==> src/rtl/fpcvt_decode.sv <==
// Sequential FPCVT float-to-linear decoder: rebuilds D = (-1)^S * F * 2^E by
// shifting the significand one bit per clock under an IDLE/SHIFT/DONE FSM.
module fpcvt_decode #(
  parameter int E_W = 3,
  parameter int F_W = 5,
  parameter int D_W = 13
) (
  input  logic           clk,
  input  logic           rst,
  input  logic           in_valid,
  output logic           in_ready,
  input  logic           S,
  input  logic [E_W-1:0] E,
  input  logic [F_W-1:0] F,
  output logic           out_valid,
  input  logic           out_ready,
  output logic [D_W-1:0] D
);

  // Handshakes: a request transfers on a rising edge with in_valid && in_ready;
  // a result transfers on a rising edge with out_valid && out_ready. out_valid
  // and D stay stable until that transfer, and in_ready is high only in IDLE.

  generate
    if (D_W < F_W + (1 << E_W)) begin : g_width_check
      $error("fpcvt_decode: D_W too small for F_W + 2**E_W");
    end
  endgenerate

  typedef enum logic [1:0] {ST_IDLE, ST_SHIFT, ST_DONE} state_t;

  state_t         r_state;
  logic           r_sign;
  logic [E_W-1:0] r_count;
  logic [D_W-2:0] r_mag;
  logic [D_W-1:0] r_d;
  logic           r_out_valid;

  logic [D_W-1:0] w_mag_ext;
  logic [D_W-1:0] w_result;

  // Magnitude sits one bit below D's width, so negating zero stays zero.
  assign w_mag_ext = {1'b0, r_mag};
  assign w_result  = r_sign ? -w_mag_ext : w_mag_ext;

  always_ff @(posedge clk or posedge rst) begin
    if (rst) begin
      r_state     <= ST_IDLE;
      r_sign      <= 1'b0;
      r_count     <= '0;
      r_mag       <= '0;
      r_d         <= '0;
      r_out_valid <= 1'b0;
    end else begin
      case (r_state)
        ST_IDLE: begin
          if (in_valid) begin
            r_sign  <= S;
            r_count <= E;
            r_mag   <= {{(D_W-1-F_W){1'b0}}, F};
            r_state <= ST_SHIFT;
          end
        end
        ST_SHIFT: begin
          if (r_count != '0) begin
            r_mag   <= r_mag << 1;
            r_count <= r_count - E_W'(1);
          end else begin
            r_d         <= w_result;
            r_out_valid <= 1'b1;
            r_state     <= ST_DONE;
          end
        end
        ST_DONE: begin
          if (out_ready) begin
            r_out_valid <= 1'b0;
            r_state     <= ST_IDLE;
          end
        end
        default: r_state <= ST_IDLE;
      endcase
    end
  end

  assign in_ready  = (r_state == ST_IDLE);
  assign out_valid = r_out_valid;
  assign D         = r_d;

endmodule

==> config.mk <==
export PLATFORM = ihp-sg13g2
export DESIGN_NAME = fpcvt_decode
export DESIGN_NICKNAME = d
export VERILOG_FILES = /design/src/rtl/fpcvt_decode.sv
export SDC_FILE = /design/constraint.sdc
export NUM_CORES = 1
export LEC_CHECK = 0
export ABC_AREA = 1
export BUFFER_PORTS_ARGS = -buffer_cell sg13g2_buf_2
export CORE_MARGIN = 20
export CORE_UTILIZATION = 55
export CTS_CLUSTER_DIAMETER = 40
export DETAILED_ROUTE_END_ITERATION = 7
export PLACE_DENSITY_LB_ADDON = 0.08
export SLEW_MARGIN = 25
export SYNTH_ARGS = -nofsm -noshare
export SYNTH_HDL_FRONTEND = slang
export SYNTH_SLANG_ARGS = --single-unit
==> constraint.sdc <==
create_clock -name clk -period 1.4 [get_ports clk]
set_input_delay 0.14 -clock clk [delete_from_list [all_inputs] [get_ports clk]]
set_output_delay 0.14 -clock clk [all_outputs]
set_load 0.005 [all_outputs]
# ---- Word level (Yosys, flattened, before mapping)
# Index checks and enable logic that the tools add are counted.
dict set report word_totals {
  ff_bits 32
  in_bits 13
  output_inout_bits 15
  wordCells 38
}
dict set report classes {
  addsub 2
  eq_ne 6
  n_mux 14
  bitwise 1
  n_reduce_logical 9
}
# op n
set op_table {}
lappend op_table {{$mux W12} 2}
lappend op_table {{$pmux W12 S2} 1}
lappend op_table {{$mux W13} 1}
lappend op_table {{$neg A12 Y13} 1}
lappend op_table {{$reduce_and A3 Y1} 3}
lappend op_table {{$ne A2 B2 Y1 const B} 4}
lappend op_table {{$mux W2} 3}
lappend op_table {{$mux W3} 2}
lappend op_table {{$pmux W2 S3} 1}
lappend op_table {{$pmux W3 S2} 1}
lappend op_table {{$reduce_and A2 Y1} 2}
lappend op_table {{$reduce_bool A2 Y1} 2}
lappend op_table {{$reduce_bool A3 Y1} 1}
lappend op_table {{$sub A3 B1 Y3 const B} 1}
lappend op_table {{$eq A2 B1 Y1 const B} 1}
lappend op_table {{$eq A2 B2 Y1 const B} 1}
lappend op_table {{$logic_not A2 Y1} 1}
lappend op_table {{$mux W1} 2}
lappend op_table {{$pmux W1 S2} 1}
lappend op_table {{$not A1 Y1} 1}

# ---- Longest topological paths before layout
dict set report depth {
  ltp_word 3
  depth_mapped 8
  depth_no_buf 8
}

# ---- Worst setup path before layout
# No wires, ideal clock.
dict set report synth_path {
  path_kind {register to register}
  start {register r_mag[1]}
  end {register r_d[12], in the netlist D[12]}
  setup_ns 0.124
  arrival_ns 0.945
  t_required_ns 1.276
  slack_ns 0.331
  stages_incl_launch_ff 7
  path_buffers 0
  synth_period_minus_slack_ns 1.069
  cell_sequence {dfrbpq_1 nor2_2 nand4_1 nor4_2 nand4_1 o21ai_1 o21ai_1}
}
dict set report synth_between {
  elab_chain_cells 2
}
# item line_no
set synth_lines {}
lappend synth_lines {{start: declaration} 35} ;# logic [D_W-2:0] r_mag;
lappend synth_lines {{start signal: assignment} 60} ;# r_mag <= {{(D_W-1-F_W){1'b0}}, F};
lappend synth_lines {{start signal: assignment} 66} ;# r_mag <= r_mag << 1;
lappend synth_lines {{$neg A12 Y13} 44} ;# assign w_result = r_sign ? -w_mag_ext : w_mag_ext;
lappend synth_lines {{$mux W13} 44}
lappend synth_lines {{end signal: assignment} 69} ;# r_d <= w_result;
lappend synth_lines {{end: declaration} 36} ;# logic [D_W-1:0] r_d;
# No other way between the ends.
# A chain may end at the register's enable or synchronous reset.

# ---- Worst setup path after layout
dict set report layout_path {
  start {register r_state[0]}
  end {register r_d[3], in the netlist D[3]}
}
dict set report layout_between {
  elab_chain_cells 2
}
# item line_no
set layout_lines {}
lappend layout_lines {{start: declaration} 32} ;# state_t r_state;
lappend layout_lines {{start signal: assignment} 48} ;# r_state <= ST_IDLE;
lappend layout_lines {{start signal: assignment} 61} ;# r_state <= ST_SHIFT;
lappend layout_lines {{start signal: assignment} 71} ;# r_state <= ST_DONE;
lappend layout_lines {{$eq A2 B1 Y1} 55} ;# case (r_state)
lappend layout_lines {{$reduce_and A2 Y1 (no source line)} n/a}
# No other way between the ends.

==> impl_results.md <==
- MaxCap Viol Count: 0
- # hold bufs at CTS: 0
- Total die area: 0.0124 mm²
- I/O pin count: 28
- Post-CTS Resized: 0
- Metal4 WL: between 20 and 30 µm
- Share of cells above drive strength 1: 0.193
- Most frequent cells in the layout: 32 x dfrbpq_1, 28 x buf_2, 24 x nand2_1
- Slew @ Worst Pin: around 0.23 ns
- Slew headroom: 0.909
- Maximum vdd drop: 7.46 mV
- Clock latency on the worst-skew pair: 0.22 ns
- Critical path type: flop to flop
- Total power: ~3.6 mW
- CP Data Arrival Time: 1.32 ns
- Final hold viol count: 0
- Root Driver: buf_4
- CTS HTree Levels: 3
- Port bufs: 27
- Chip height: 111 µm
- Clock sink count: 32
- Final setup vio count: 0
- Vias in the first global route: 1278
- # Taps: 0
- Placed Cells: 209
- Unrepaired setup endpoints after global routing: false
- Synth-to-Final Area Change: 15.5%
- Largest net degree at the start of global routing: 9
- Metal4 Usage GRT: 0
- Yosys warning total: 1
- Mapped Area: 0.00280 mm²
- Worst Path Required: 1.49 ns
- Global Route Usage Sum: 0.0575
- Finished Layout Cells: roughly 220
- Area contributors post-synth: dfrbpq_1 56%, o21ai_1 6.5%, nand2_1 6.2%
- Grt total ovfl: 0
- TritonCTS Buffers: 9
- CP endpoint kind: flop
- Row cnt: 18
- Register area share after synthesis: 0.561
- Commonest non-fill, non-tap cell in the layout: dfrbpq_1
- Syn nets: 186
- Post-DP Area: between 0.003 and 0.004 mm²
- ANT nets after route: 0
- Via count: 1272
- Metal3 Usage GRT: 0.0882
- Hold Worst Slack: 0.0849 ns
- Fin worst setup slack: 0.170 ns
- GR peak layer: Metal2
- Nets: 233
- Fillers: 248
- Via density per instance: 5.83
- Hold Path Class: input pin to flop
- Static leakage: 116 nW
- Critical path fanouts, max: 8
- Final core utilization: 0.668
- Max-fanout violation count: 0
- Setup_tns: 0 ns
- DRT iter0 DRCs: 32
- Clk pin slew, worst setup/hold paths: 0.04 ns
- Syn Inst Count: 173
- WL Metal2: 2600 µm
- Effective utilization at floorplan: 0.578
- Max Fclk: 813 MHz
- Drt drc: 0
- Mean Syn Cell Area: ~16 µm²
- RePlAce Congestion: 0.495
- Slew Viols, Final: 0
- Synth cell types: 25
- Area leader, netlist: dfrbpq_1
- Area fraction of the dominant cell type after synthesis: 0.561
- Post-Place Setup Slack: 0.159 ns
- Metal2 usage: 0.150
- Metal3 Wirelength: around 2000 µm
- Antenna violations before repair: 0
- Min Clock Period, post-route: 1.23 ns
- WL final: 4680 µm
- DRT Pass-1 Iters: 4
- CTS tree: done
- Status: complete, no violations
- Final Skew: 0.00421 ns
- Power Dens Cells: 1110 mW/mm²
- Ant diodes: 0
- Post-CTS setup buffer count: 0
- Final Cell Area: 0.00323 mm²
- First-pass GRT wire length: between 7000 and 8000 µm
- Routed wire length per instance: approximately 21 µm
- Tcrit/Tclk final: 0.879
- Startpoint types: flop
- Core area: approximately 0.0048 mm²
- Die width: 111 µm
- Flop and latch count out of synthesis: 32
- Clock Path Buffers: 2
- HPWL after DPL: 3630 µm
-- metal layers --
| metal | part of all wire | vias up |
|---|---|---|
| Metal1 | - | 685 |
| Metal2 | 0.56 | 569 |
| Metal3 | 0.44 | 18 |
| Metal4 | 0.0060 | 0 |
| Metal5 | 0 | - |
-- sequential cells by signal, summed over array words and instances, names as in the netlist --
name and count:
r_count 3, r_state 2, D 13, r_mag 12, out_valid 1, r_sign 1
-- final timing paths --
check | start | endpoint | slack [ns] | cells past startpoint
max | r_state[0]$_DFFE_PP0P_ | D[3]$_DFFE_PP0P_ | 0.17 | 8
min | out_ready | r_state[1]$_DFFE_PP0P_ | 0.08 | 2
max reg2reg | r_state[0]$_DFFE_PP0P_ | D[3]$_DFFE_PP0P_ | 0.17 | 8
min reg2reg | D[12]$_DFFE_PP0P_ | D[12]$_DFFE_PP0P_ | 0.29 | 2
max in group asynchronous | rst | D[4]$_DFFE_PP0P_ | 0.83 | 3
min in group asynchronous | rst | r_state[0]$_DFFE_PP0P_ | 0.27 | 2
-- power by group --
group | internal [mW] | switching (mW) | total (mW)
clock | 0.234 | 0.203 | 0.438
sequential | 1.79 | 0.155 | 1.94
combinational | 0.505 | 0.699 | 1.20
total | 2.53 | 1.06 | 3.59
-- worst max-delay path, stage by stage (launching register included) --
cell and delay, ns:
dfrbpq_1 0.19, inv_1 0.05, nor2_2 0.13, inv_1 0.12, nor2_1 0.16, buf_2 0.17
buf_1 0.16, nor2_1 0.06, a21oi_1 0.07
-- synthesized netlist by cell type --
library cell  count
inv_1            19
xnor2_1           6
nor3_1            1
a21oi_1          16
a21o_1            2
nor2_2            2
nand2_1          24
mux2_2            1
nand2b_1          3
buf_1             4
o21ai_1          20
mux2_1            1
nand3b_1          2
dfrbpq_1         32
inv_2             1
and2_1            1
buf_4             1
nor2_1           17
xor2_1            1
nor2b_1           1
nand4_1           2
a22oi_1           2
nor4_2            1
nand3_1          12
buf_2             1
-- cells by family after synthesis --
| logic type | share of synthesized area |
|---|---|
| mux | 0.0136 |
| buf+inv | 0.0584 |
| simple gates | 0.197 |
| compound gates | 0.134 |
| flops | 0.561 |
| xor+xnor | 0.0363 |
-- area by class of cell --
class                           count  area [µm²]  share of cell area
Inverter                           20         111              0.0343
Clock buffer                        9         131              0.0404
Multi-Input combinational cell    115        1070               0.330
Sequential cell                    32        1570               0.485
Timing Repair Buffer               42         356               0.110
Power figures use the tool's default switching activity.
